### config.mk
export PLATFORM = ihp-sg13g2
export DESIGN_NAME = eight_bit_adder
export DESIGN_NICKNAME = d
export VERILOG_FILES = /design/src/rtl/eight_bit_adder_pkg.sv /design/src/rtl/eight_bit_adder_index_adder.sv /design/src/rtl/eight_bit_adder.sv
export SDC_FILE = /design/constraint.sdc
export NUM_CORES = 1
export LEC_CHECK = 0
export ABC_AREA = 1
export BUFFER_PORTS_ARGS = -buffer_cell sg13g2_buf_4
export CORE_AREA = 20 20 83 86
export CTS_BUF_LIST = sg13g2_buf_4 sg13g2_buf_8
export DETAILED_ROUTE_END_ITERATION = 6
export DIE_AREA = 0 0 103 106
export HOLD_SLACK_MARGIN = 0.12
export PLACE_DENSITY_LB_ADDON = 0.12
export SLEW_MARGIN = 15
export SYNTH_ARGS = -nofsm -noshare
export SYNTH_HDL_FRONTEND = slang
export SYNTH_SLANG_ARGS = --single-unit
export TNS_END_PERCENT = 1
### constraint.sdc
create_clock -name clk -period 1.7 [get_ports clk]
set_clock_uncertainty 0.2 [all_clocks]
set_input_delay 0.085 -clock clk [delete_from_list [all_inputs] [get_ports clk]]
set_output_delay 0.085 -clock clk [all_outputs]
set_load 0.005 [all_outputs]
### src/rtl/eight_bit_adder_pkg.sv
// Shared constants for the divider datapath slice.
// Holds the adder width, the step-counter width and the final step index.
package eight_bit_adder_pkg;
  localparam int DATA_W   = 8;
  localparam int IDX_W    = 4;
  localparam int LAST_IDX = 7;
endpackage

### src/rtl/eight_bit_adder_index_adder.sv
// Half-adder incrementer chain: next_index = index + 1, wrapping at the
// counter width with no carry-out.
module index_adder #(
  parameter int IDX_W = eight_bit_adder_pkg::IDX_W
) (
  input  logic [IDX_W-1:0] index,
  output logic [IDX_W-1:0] next_index
);
  // Unpacked carry chain keeps each stage a separate net.
  logic w_carry [IDX_W+1];

  assign w_carry[0] = 1'b1;

  for (genvar gi = 0; gi < IDX_W; gi++) begin : g_ha
    assign next_index[gi]  = index[gi] ^ w_carry[gi];
    assign w_carry[gi + 1] = index[gi] & w_carry[gi];
  end
endmodule

### src/rtl/eight_bit_adder.sv
// Ripple-carry adder plus saturating step counter used by the restoring divider.
// The adder is purely combinational; the counter stops once index reaches 8.
module eight_bit_adder #(
  parameter int DATA_W = eight_bit_adder_pkg::DATA_W,
  parameter int IDX_W  = eight_bit_adder_pkg::IDX_W
) (
  output logic [DATA_W:0]   sum,
  input  logic [DATA_W-1:0] a,
  input  logic [DATA_W-1:0] b,
  input  logic              cin,
  input  logic              clk,
  input  logic              res,
  input  logic              step,
  output logic [IDX_W-1:0]  index,
  output logic [IDX_W-1:0]  next_index,
  output logic              last,
  output logic              done
);
  import eight_bit_adder_pkg::*;

  logic              w_carry [DATA_W+1];
  logic [DATA_W-1:0] w_sum;
  logic [IDX_W-1:0]  w_next_index;
  logic              w_done;
  logic              w_last;
  logic [IDX_W-1:0]  r_index = '0;

  assign w_carry[0] = cin;

  for (genvar gi = 0; gi < DATA_W; gi++) begin : g_fa
    assign w_sum[gi]       = a[gi] ^ b[gi] ^ w_carry[gi];
    assign w_carry[gi + 1] = (a[gi] & b[gi]) | (w_carry[gi] & (a[gi] ^ b[gi]));
  end

  assign sum = {w_carry[DATA_W], w_sum};

  index_adder #(
    .IDX_W (IDX_W)
  ) u_index_adder (
    .index      (r_index),
    .next_index (w_next_index)
  );

  assign w_done = r_index[IDX_W-1];
  assign w_last = (r_index == IDX_W'(LAST_IDX));

  // The MSB acts as a sticky "finished" flag: once set, step is ignored.
  always_ff @(posedge clk) begin
    if (res) begin
      r_index <= '0;
    end else if (step && !w_done) begin
      r_index <= w_next_index;
    end
  end

  assign index      = r_index;
  assign next_index = w_next_index;
  assign last       = w_last;
  assign done       = w_done;
endmodule

* After elaboration in Yosys (flattened, before gate mapping)
Cells that the tools add are included.
** Word-level totals
- Input bits :: 20
- Memory bits (read-only) :: 0
- Memories :: 0
- Register bits :: 4
- Output and inout bits :: 19
- Word-level logic and storage cells :: 50
- Latch bits :: 0
- Bits in writable memories :: 0
** Operators by class
- Eq/ne operators :: 1
- Shifts and indexed selects :: 0
- Multipliers :: 0
- Add/subtract/negate cells :: 0
- Bitwise gates (word level) :: 46
- Divide/modulo/power cells :: 0
- Reductions and logical operators :: 2
- Muxes and demuxes :: 0
- $lt $le $gt $ge :: 0
** Operators with widths (number)
- $xor 1x1->1 :: 19
- $and 1x1->1 :: 18
- $or 1x1->1 :: 8
- $eq 4x3->1 const B :: 1
- $logic_and 1x1->1 :: 1
- $logic_not 1->1 :: 1
- $not 1->1 :: 1

* Logic depth before layout (Yosys ltp)
Gate-level depths: netlist of the first run.
- Word-level depth :: 17
- Gate-level depth with buffers :: 16
- Depth with buffers taken out :: 16

* Hierarchy
Synthesis of the first run repeated with hierarchy kept, for this count alone.
** Unflattened totals
- Cells, all modules :: 75
- Area total of the unflattened synthesis :: 898.1 µm²
** Modules (own cells, without submodules)
- eight_bit_adder :: area each 803.8 µm², sequential area each 196.0 µm², times used 1, cells an instance 65
- index_adder :: area each 94.3 µm², sequential area each 0.0 µm², times used 1, cells an instance 10

* Least setup slack after synthesis of the first run
OpenSTA, ideal clock, no wires.
- Path kind :: input port to output port
- Start point :: input port a[0]
- End point :: output port sum[8]
- Buffers on the path :: 0
- Slack :: 562 ps
- Data arrival time :: 853 ps
- Stages on the path :: 16
- Data required time :: 1415 ps
- Path through :: nor2_2 -> o21ai_1 -> nand2_1 -> nand2_2 -> nand2_2 -> nand2_2 -> nand2_2 -> nand2_2 -> nand2_2 -> nand2_2 -> nand2_2 -> nand2_2 -> nand2_2 -> nand2_2 -> nand2_1 -> nand2_1
** On the way
- Word-level cells in the longest chain between the ends :: 17
- Elaborated cells on any way between the ends :: 18
- Those cells by class :: bitwise (18)
** RTL lines
- start: declaration :: RTL line eight_bit_adder.sv:8 : input logic [DATA_W-1:0] a,
- $xor 1x1->1 :: RTL line eight_bit_adder.sv:32 : assign w_carry[gi + 1] = (a[gi] & b[gi]) | (w_carry[gi] & (a[gi] ^ b[gi]));
- $and 1x1->1 :: RTL line eight_bit_adder.sv:32
- $or 1x1->1 (*) :: RTL line eight_bit_adder.sv:32
- $and 1x1->1 (*) :: RTL line eight_bit_adder.sv:32
- $or 1x1->1 (*) :: RTL line eight_bit_adder.sv:32
- $and 1x1->1 (*) :: RTL line eight_bit_adder.sv:32
- $or 1x1->1 (*) :: RTL line eight_bit_adder.sv:32
- $and 1x1->1 (*) :: RTL line eight_bit_adder.sv:32
- $or 1x1->1 (*) :: RTL line eight_bit_adder.sv:32
- $and 1x1->1 (*) :: RTL line eight_bit_adder.sv:32
- $or 1x1->1 (*) :: RTL line eight_bit_adder.sv:32
- $and 1x1->1 (*) :: RTL line eight_bit_adder.sv:32
- $or 1x1->1 (*) :: RTL line eight_bit_adder.sv:32
- $and 1x1->1 (*) :: RTL line eight_bit_adder.sv:32
- $or 1x1->1 (*) :: RTL line eight_bit_adder.sv:32
- $and 1x1->1 (*) :: RTL line eight_bit_adder.sv:32
- $or 1x1->1 (*) :: RTL line eight_bit_adder.sv:32
- end: declaration :: RTL line eight_bit_adder.sv:7 : output logic [DATA_W:0] sum,
Every way passes the cells marked *; elsewhere a longest branch is shown, timed or not.

* Worst setup path in the final report of the first run
- Start point :: input port a[0]
- End point :: output port sum[7]
** On the way
- Word-level cells in the longest chain between the ends :: 16
- Elaborated cells on any way between the ends :: 17
- Those cells by class :: bitwise (17)
** RTL lines
- $xor 1x1->1 :: RTL line eight_bit_adder.sv:32
- $and 1x1->1 :: RTL line eight_bit_adder.sv:32
- $or 1x1->1 (*) :: RTL line eight_bit_adder.sv:32
- $and 1x1->1 (*) :: RTL line eight_bit_adder.sv:32
- $or 1x1->1 (*) :: RTL line eight_bit_adder.sv:32
- $and 1x1->1 (*) :: RTL line eight_bit_adder.sv:32
- $or 1x1->1 (*) :: RTL line eight_bit_adder.sv:32
- $and 1x1->1 (*) :: RTL line eight_bit_adder.sv:32
- $or 1x1->1 (*) :: RTL line eight_bit_adder.sv:32
- $and 1x1->1 (*) :: RTL line eight_bit_adder.sv:32
- $or 1x1->1 (*) :: RTL line eight_bit_adder.sv:32
- $and 1x1->1 (*) :: RTL line eight_bit_adder.sv:32
- $or 1x1->1 (*) :: RTL line eight_bit_adder.sv:32
- $and 1x1->1 (*) :: RTL line eight_bit_adder.sv:32
- $or 1x1->1 (*) :: RTL line eight_bit_adder.sv:32
- $xor 1x1->1 (*) :: RTL line eight_bit_adder.sv:31 : assign w_sum[gi] = a[gi] ^ b[gi] ^ w_carry[gi];
Marked as above.

==> impl_results.md, run 1 <==
- Status: complete, no violations
- GPL Wtd Cong: 0.541
- Hold Path Sink: index[2]
- Ports: 39
- Initial antenna violation count: 0
- Num CTS Buffers: 3
- Period utilisation layout: 82.2%
- Skew-Pair Late Insertion Delay: 150 ps
- Clock Power Share: 22.9%
- Fraction of layout cells with a size suffix above 1: 45.8%
- Worst hold path class: reg -> reg
- Pre-CTS setup slack: 288 ps
- RSZ-0062 raised after global routing: no
- Reg power frac: 35.0%
- CTS Root Cell: buf_4
- Switch share: 24.0%
- Die X: 103 um
- Max Transition Viols Final: 0
- Int Power: 301 uW
- WHS Path Cells: 2
- Max FO, Critical Path: 2
- Post-Syn Area: 865 um^2
- Reg2reg path depth: 5
- Antenna diodes: 0
- Pwr Density: 260 nW/um^2
- Slew @ Worst Pin: 143 ps
- Max-fanout violation count: 0
- Worst reg-to-reg setup slack: 410 ps
- Max-slew headroom: 94.3%
- Sequential share of the synthesized area: 22.6%
- Grt Metal2 use: 7.95%
- Sw power: 95.2 uW
- Synth Warn #: 1
- Fmax: 715 MHz
- Inserted tap cell count: 0
- Number of vias per cell: 4.46
- Final setup margin: 302 ps
- Setup TNS: 0 ps
- Unique cell type count in the Yosys netlist: 16
- ANT nets after route: 0
- Max Cap Viol: 0
- Syn Inst Count: 72
- FF+latch count, synth: 4
- HPWL Detailed: 2.06 mm
- Metal4 Usage GRT: 0%
- First-pass GRT wire length: 3.63 mm
- Initial core utilization: 22.9%
- Logic pwr share: 42.1%
- Min Clock Period, post-route: 1400 ps
- Routed wire length: 2.29 mm
- Final net count: 140
- Via count: 526
- Resize count post-CTS: 0
- Total gr overflow: 0
- FILL cells: 259
- Vias in the first global route: 582
- Initial DRC count: 11
- Reg2Reg Capture Point: index[3]
- VDD IR max: 1.16 mV
- Clock buffer depth: 2
- Core Box Area: 3770 um^2
- Area grow syn2layout: 76.1%
- PortBufs: 38
- Cell Rows: 16
- DRC: 0
- Hold wc startpoint: index[2]
- Chip Height: 106 um
- Max H-tree Level: 1
- Critical path type: in -> out
- CTS tree: done
- Number of flip-flops in the largest register: 4
- Die area: 10900 um^2
- Clock Sinks: 4
- Drt pass-1 iters: 2
- Worst Setup Start Kind: primary input
- WL/cell: 19.4 um
- Largest net degree at the start of global routing: 5
- CP endpoint kind: output port
- All-Layer GR Usage: 3.15%
- Final Hold Fails: 0
- CTS clk-pin slew, worst paths: 30 ps
- Busiest grt layer: Metal2
- Final setup violating endpoints: 0
- Worst EP arrival: 1110 ps
- Worst R2R Start: index[1]
- Metal3 Use GR: 5.07%
- Required time worst endpoint: 1410 ps
- Post-CTS Setup Inserts: 0
- Static leakage: 0.150 uW
- Syn_area_per_cell: 12.0 um^2
-- worst max path at each step --
stage	start	to	slack [ps]
detailed placement	a[0]	sum[7]	290
global route	a[0]	sum[7]	170
global placement	a[0]	sum[7]	330
CTS	a[0]	sum[7]	290
finish	a[0]	sum[7]	300
floorplan	a[0]	sum[8]	560
-- worst max-delay path, stage by stage --
cell,delay [ps]
buf_4,70
nor2_2,40
o21ai_1,130
nand2_1,90
nand2_2,50
nand2_2,50
nand2_2,40
nand2_2,50
nand2_2,40
nand2_2,50
nand2_2,40
nand2_2,50
nand2_2,40
nand2_2,60
nand2_2,40
nand2_1,50
nand2_1,40
buf_4,90
-- per-layer routing --
metal	routed length, um	share of wire (%)	up-vias
Metal1	-	-	311
Metal4	0	0	0
Metal2	1300	57	215
Metal5	0	0	-
Metal3	986	43	0
-- repair_timing --
| action | 4_1_cts | 5_1_grt |
|---|---|---|
| setup endpoints to repair | 0 | 0 |
| endpoints found under the hold margin | 4 | 0 |
| hold buffers | 3 | 0 |
-- power by group through the flow --
stage               combinational, uW  clock, uW  sequential [uW]
finish                            167       90.9              139
global route                      184        102              140
CTS                               171       93.4              139
detailed placement                167          0              140
global placement                  166          0              140
floorplan                        66.3          0              139
-- synthesized netlist by cell type (all sizes together) --
cell / instances / share of area [%]
nand2: 27 / 27
xor2: 14 / 23
inv: 9 / 6.3
a21oi: 4 / 4.2
dfrbpq: 4 / 23
o21ai: 4 / 4.2
xnor2: 3 / 5.0
nor2: 2 / 2.1
buf: 1 / 0.84
nand3: 1 / 1.0
nor2b: 1 / 1.0
nor3: 1 / 1.0
tiehi: 1 / 0.84
-- area by class of cell --
class | instances | area [um^2] | share of cell area, %
tie | 4 | 29.0 | 1.90
clock buffer | 3 | 43.5 | 2.86
sequential | 4 | 196 | 12.9
inverter | 9 | 54.4 | 3.57
multi-input combinational | 57 | 601 | 39.4
timing repair buffer | 41 | 601 | 39.4
-- cells in the final DEF (no fill, tap or decap) --
cell type / instances
nand3_1: 1
nor2b_1: 1
nor2_2: 1
nand2_2: 11
dlygate4sd3_1: 3
nand2_1: 16
a21oi_1: 4
xor2_1: 14
buf_4: 41
nor3_1: 1
dfrbpq_1: 4
inv_4: 1
o21ai_1: 4
nor2_1: 1
xnor2_1: 3
tiehi: 4
inv_1: 8
-- metrics by stage --
step | hold WS (ps) | area (um^2) | cells | utilization, % | power, uW
6_report | 169 | 1520 | 118 | 40.4 | 396
5_1_grt | 195 | 1520 | 118 | 40.4 | 425
4_1_cts | 174 | 1520 | 118 | 40.4 | 403
3_5_place_dp | 18.1 | 1430 | 112 | 37.9 | 307
3_3_place_gp | 14.3 | 1430 | 112 | 37.9 | 305
2_1_floorplan | -62.3 | 887 | 75 | - | 205
-- cells by family (layout without fill, tap and decap cells) --
family | count (synthesis) | in the layout | share of synthesized area [%]
buffers and inverters | 10 | 53 | 7.13
other | 1 | 4 | 0.839
flip-flops | 4 | 4 | 22.6
AND/OR/NAND/NOR | 32 | 32 | 32.5
XOR/XNOR | 17 | 17 | 28.5
AO/OA/AOI/OAI | 8 | 8 | 8.39
No activity file was read; power rests on OpenSTA's default activity.
==> run 2, diff against run 1 <==
- clock period: 1.7 -> 1.25 ns (I/O delays scaled with it)
==> impl_results.md, run 2 (synthesized netlist as in run 1, its figures left out) <==
- Int Power: 438 uW (+45%)
- HPWL Detailed: 2.07 mm (+0.43%)
- Final setup violating endpoints: 3 (+3)
- Max Cap Viol: 0 (unchanged)
- Worst Setup Start Kind: primary input
- Reg2reg path depth: 5 (unchanged)
- GPL Wtd Cong: 0.545 (+0.79%)
- Switch share: 24.3% (+0.27 points)
- Commonest non-fill, non-tap cell in the layout: buf_4
- Clock Sinks: 4 (unchanged)
- Pre-CTS setup slack: -61.4 ps (-349 ps)
- WHS Path Cells: 4 (+2)
- CTS Root Cell: buf_4
- Number of vias per cell: 4.38 (-1.8%)
- CTS tree: done
- CP most frequent cell: nand2_2
- PortBufs: 38 (unchanged)
- Reg2Reg Capture Point: index[1]
- Core Box Area: 3770 um^2 (unchanged)
- Max-fanout violation count: 0 (unchanged)
- Max-slew headroom: 94.0% (-0.30 points)
- Pwr Density: 334 nW/um^2 (+28%)
- Slew @ Worst Pin: 151 ps (+7.50 ps)
- Worst hold path class: in -> out
- All-Layer GR Usage: 3.59% (+0.44 points)
- Worst EP arrival: 1030 ps (-80 ps)
- Initial antenna violation count: 0 (unchanged)
- VDD IR max: 3.27 mV (+180%)
- Number of flip-flops in the largest register: 4 (unchanged)
- Vias in the first global route: 632 (+8.6%)
- WL/cell: 19.0 um (-1.8%)
- Chip Height: 106 um (unchanged)
- Max FO, Critical Path: 2 (unchanged)
- Logic pwr share: 46.3% (+4.2 points)
- Worst reg-to-reg setup slack: 330 ps (-80 ps)
- Skew-Pair Late Insertion Delay: 150 ps (about the same)
- RSZ-0062 raised after global routing: yes
- Cell Rows: 16 (unchanged)
- Initial DRC count: 13 (+2)
- Period utilisation layout: 103%
- Die X: 103 um (unchanged)
- Worst R2R Start: index[3]
- CP top delay family: simple AND/OR/NAND/NOR gates
- CP endpoint kind: output port
- Sw power: 141 uW (+48%)
- Inserted tap cell count: 0 (unchanged)
- Final net count: 159 (+14%)
- Antenna diodes: 0 (unchanged)
- Slowest stage delay, CP: 140 ps (about the same)
- Clock buffer depth: 2 (unchanged)
- Fraction of layout cells with a size suffix above 1: 45.3% (-0.51 points)
- Reg power frac: 32.6% (-2.4 points)
- Failing checks: negative setup slack
- FILL cells: 241 (-6.9%)
- Wire length on Metal2: 1.58 mm (+22%)
- Ports: 39 (unchanged)
- ANT nets after route: 0 (unchanged)
- Routed wire length: 2.61 mm (+14%)
- Most frequent cells in the layout: buf_4 (37), buf_1 (17), nand2_2 (15)
- Initial core utilization: 22.9% (unchanged)
- Clock Power Share: 21.1% (-1.8 points)
- Status: complete, but fails checks
- Die area: 10900 um^2 (unchanged)
- Metal3 WL: 1.01 mm (+2.4%)
- Static leakage: 0.141 uW (-6.1%)
- First-pass GRT wire length: 4.12 mm (+14%)
- Largest net degree at the start of global routing: 5 (unchanged)
- Num CTS Buffers: 3 (unchanged)
- Final Hold Fails: 0 (unchanged)
- Required time worst endpoint: 990 ps (-420 ps)
- Metal4 Wirelength: 13 um (+13 um)
- DRC: 0 (unchanged)
- Cells along the critical path: buf_16 > nor2_2 > o21ai_1 > nand2_1 > nand2_2 > nand2_2 > nand2_2 > nand2_2 > nand2_2 > nand2_2 > nand2_2 > nand2_2 > nand2_2 > nand2_2 > nand2_2 > nand2_2 > nand2_2 > buf_4
- Final setup margin: -43.3 ps (-345 ps)
- Min Clock Period, post-route: 1290 ps
- Area grow syn2layout: 100%
- Hold wc startpoint: a[7]
- CP Buf/Inv Count: 2 (unchanged)
- Max Transition Viols Final: 0 (unchanged)
- Total power: 579 uW (+46%)
- Slowest-stage cell, CP: o21ai_1
- Total gr overflow: 0 (unchanged)
- Hold Path Sink: sum[8]
- Via count: 600 (+14%)
- Critical path type: in -> out
- Fmax: 773 MHz
- Max H-tree Level: 1 (unchanged)
- Drt pass-1 iters: 4 (+2)
-- run 2: cell count changes in the layout (fill, tap and decap cells not counted), sizes merged --
cell,previous run,this run
dlygate4sd3,3,2
buf,41,61
-- run 2: worst register-to-register path: stages (launching register included) --
cell	delay, ps
dfrbpq_1	190
inv_1	80
nand2_1	100
inv_1	100
o21ai_1	80
a21oi_1	60
-- run 2: layout make-up --
class	count	area, um^2	share of cell area [%]
sequential	4	196	11.3
clock buffer	3	43.5	2.51
timing repair buffer	60	793	45.7
inverter	9	54.4	3.14
multi-input combinational	57	619	35.7
tie	4	29.0	1.67
-- run 2: repair_timing --
item,CTS,global route
cloned,0,0
setup buffers,16,0
hold buffers,2,0
hold endpoints to repair,4,0
pin swaps,3,3
resized for setup,4,9
setup endpoints to repair,3,6
-- run 2: worst max path at each step --
stage / from / to / cells after the start
floorplan: a[0] / sum[8] / 16
global placement: a[0] / sum[7] / 18
detailed placement: a[0] / sum[8] / 18
CTS: b[0] / sum[8] / 18
global route: b[0] / sum[7] / 18
finish: b[0] / sum[8] / 18
-- run 2: per-stage QoR --
| stage | area (um^2) | std cells | hold slack (ps) | setup TNS [ps] | util [%] |
|---|---|---|---|---|---|
| 2_1_floorplan | 887 | 75 | -84.8 | 0 | - |
| 3_3_place_gp | 1490 | 120 | -9.21 | -63.7 | 39.5 |
| 3_5_place_dp | 1490 | 120 | -9.03 | -123 | 39.5 |
| 4_1_cts | 1730 | 141 | 155 | -81.3 | 45.9 |
| 5_1_grt | 1730 | 137 | 165 | -527 | 46.0 |
| 6_report | 1730 | 137 | 150 | -104 | 46.0 |
-- run 2: power by group through the flow --
stage | Sequential [uW] | Clock [uW] | Combinational (uW)
3_3_place_gp | 190 | 0 | 234
3_5_place_dp | 190 | 0 | 237
2_1_floorplan | 189 | 0 | 90.1
4_1_cts | 189 | 125 | 261
6_report | 188 | 122 | 268
5_1_grt | 189 | 131 | 294
-- run 2: layer usage --
| metal | vias up | part of all wire (%) | GRT usage, % |
|---|---|---|---|
| Metal5 | - | 0 | 0 |
| Metal4 | 0 | 0.50 | 0 |
| Metal3 | 4 | 39 | 4.94 |
| Metal2 | 248 | 61 | 10.3 |
| Metal1 | 348 | - | - |
==> run 3, diff against run 2 <==
- SETUP_SLACK_MARGIN: unset -> 0.4
- SLEW_MARGIN: 15 -> 20
==> impl_results.md, run 3 (synthesized netlist as in run 1, its figures left out) <==
- Status: complete, but fails checks
- Failing checks: negative hold slack, negative setup slack
- Via count: 584 (-2.7%)
- Chip Height: 106 um (unchanged)
- Fraction of layout cells with a size suffix above 1: 52.2% (+6.9 points)
- Worst Setup Start Kind: primary input
- Min Hold Slack: -39.0 ps (-190 ps)
- Metal4 Usage GRT: 0% (unchanged)
- Max Transition Viols Final: 0 (unchanged)
- DRC: 0 (unchanged)
- Initial core utilization: 22.9% (unchanged)
- Pwr Density: 327 nW/um^2 (-2.1%)
- Worst hold path class: in -> reg
- Final Hold Fails: 2 (+2)
- Metal4 Wirelength: 0 um (-100%)
- Metal3 WL: 996 um (-1.4%)
- Metal3 Use GR: 4.90% (-0.033 points)
- VDD IR max: 2.94 mV (-10%)
- Routed wire length: 2.54 mm (-2.5%)
- Largest net degree at the start of global routing: 5 (unchanged)
- Ports: 39 (unchanged)
- All-Layer GR Usage: 3.39% (-0.20 points)
- Max-slew headroom: 93.8% (-0.15 points)
- CTS Root Cell: buf_4
- Cells along the critical path: buf_16 > nor2_2 > o21ai_1 > buf_1 > buf_1 > buf_1 > buf_1 > buf_1 > buf_1 > buf_1 > buf_1 > xor2_1 > buf_4
- Max H-tree Level: 1 (unchanged)
- Core Box Area: 3770 um^2 (unchanged)
- Wire length on Metal2: 1.55 mm (-2.3%)
- RSZ-0062 raised after global routing: yes
- Critical path type: in -> out
- Busiest grt layer: Metal2
- Die X: 103 um (unchanged)
- Initial antenna violation count: 0 (unchanged)
- Slowest stage delay, CP: 100 ps (-40 ps)
- PortBufs: 38 (unchanged)
- Max FO, Critical Path: 2 (unchanged)
- Drt pass-1 iters: 2 (-2)
- Vias in the first global route: 631 (-0.16%)
- Total gr overflow: 0 (unchanged)
- Clock buffer depth: 2 (unchanged)
- Die area: 10900 um^2 (unchanged)
- Util after Layout: 48.0% (+2.1 points)
- Period utilisation layout: 102% (-1.8 points)
- Max-fanout violation count: 0 (unchanged)
- CP most frequent cell: buf_1
- Antenna diodes: 0 (unchanged)
- Final setup violating endpoints: 1 (-2)
- CP Buf/Inv Count: 10 (+8)
- Skew-Pair Late Insertion Delay: 150 ps (about the same)
- Area grow syn2layout: 109%
- Number of vias per cell: 4.23 (-3.4%)
- Grt Metal2 use: 9.33% (-0.92 points)
- Cell Rows: 16 (unchanged)
- Static leakage: 0.140 uW (-1.0%)
- Required time worst endpoint: 990 ps (about the same)
- GPL Wtd Cong: 0.541 (-0.73%)
- Final net count: 160 (+0.63%)
- FILL cells: 238 (-1.2%)
- Max Cap Viol: 0 (unchanged)
- Number of flip-flops in the largest register: 4 (unchanged)
- CTS clk-pin slew, worst paths: 30 ps
- WL/cell: 18.4 um (-3.2%)
- Commonest non-fill, non-tap cell in the layout: buf_4
- Slowest-stage cell, CP: o21ai_1
- Slew @ Worst Pin: 155 ps (+3.74 ps)
- Initial DRC count: 11 (-2)
- ANT nets after route: 0 (unchanged)
- Most frequent cells in the layout: buf_4 (38), buf_1 (20), nand2_2 (17)
- Worst EP arrival: 1010 ps (-20 ps)
- First-pass GRT wire length: 3.95 mm (-4.2%)
- Clock Sinks: 4 (unchanged)
- Num CTS Buffers: 3 (unchanged)
- Inserted tap cell count: 0 (unchanged)
- Fmax: 787 MHz (+1.8%)
- HPWL Detailed: 2.07 mm (-0.18%)
- CTS tree: done
- CP top delay family: buffers and inverters
- Final setup margin: -20.3 ps (+23.0 ps)
- Min Clock Period, post-route: 1270 ps (-23.0 ps)
- CP endpoint kind: output port
==> run 3: layer usage <==
metal	up-vias	share of wire, %
Metal3	0	39
Metal4	0	0
Metal5	-	0
Metal2	235	61
Metal1	349	-
==> run 3: final timing paths <==
kind,start,end,slack (ps),cells past startpoint
setup / recovery,a[0],sum[1],-20,13
hold / removal,step,index[3],-40,4
setup reg to reg,index[1],index[2],390,4
hold reg to reg,index[3],index[3],140,2
==> run 3: cell type report <==
| class | count | area (um^2) | area share [%] |
|---|---|---|---|
| timing repair buffer | 61 | 831 | 45.8 |
| clock buffer | 3 | 43.5 | 2.40 |
| tie | 4 | 29.0 | 1.60 |
| sequential | 4 | 203 | 11.2 |
| multi-input combinational | 57 | 639 | 35.2 |
| inverter | 9 | 67.1 | 3.70 |
==> run 3: power by group <==
| part | internal (uW) | switching (uW) | total (uW) |
|---|---|---|---|
| Clock | 87.0 | 32.4 | 119 |
| Combinational | 178 | 103 | 281 |
| Sequential | 185 | 6.11 | 192 |
| Total | 450 | 141 | 592 |
==> run 3: tightest hold or removal path: cells and delay by family <==
family / cells / cell delay [ps]
compound gates: 1 / 60
buf+inv: 2 / 130
simple gates: 1 / 30
==> run 3: through the flow <==
| step | std cells | setup TNS, ps | setup slack, ps | total power (uW) | instance area, um^2 |
|---|---|---|---|---|---|
| finish | 138 | -20.3 | -20.3 | 592 | 1810 |
| floorplan | 75 | 0 | 157 | 279 | 887 |
| detailed placement | 120 | -80.7 | -41.0 | 426 | 1490 |
| global route | 138 | -455 | -111 | 629 | 1810 |
| global placement | 120 | -10.4 | -5.47 | 425 | 1490 |
| CTS | 137 | -47.6 | -26.5 | 592 | 1760 |
==> run 3: what timing repair did <==
item | CTS | global route
pin swaps | 9 | 14
endpoints found under the hold margin | 4 | 4
setup buffers | 12 | 0
setup endpoints to repair | 16 | 16
resized for setup | 19 | 8
cloned | 0 | 0
hold buffers | 2 | 1
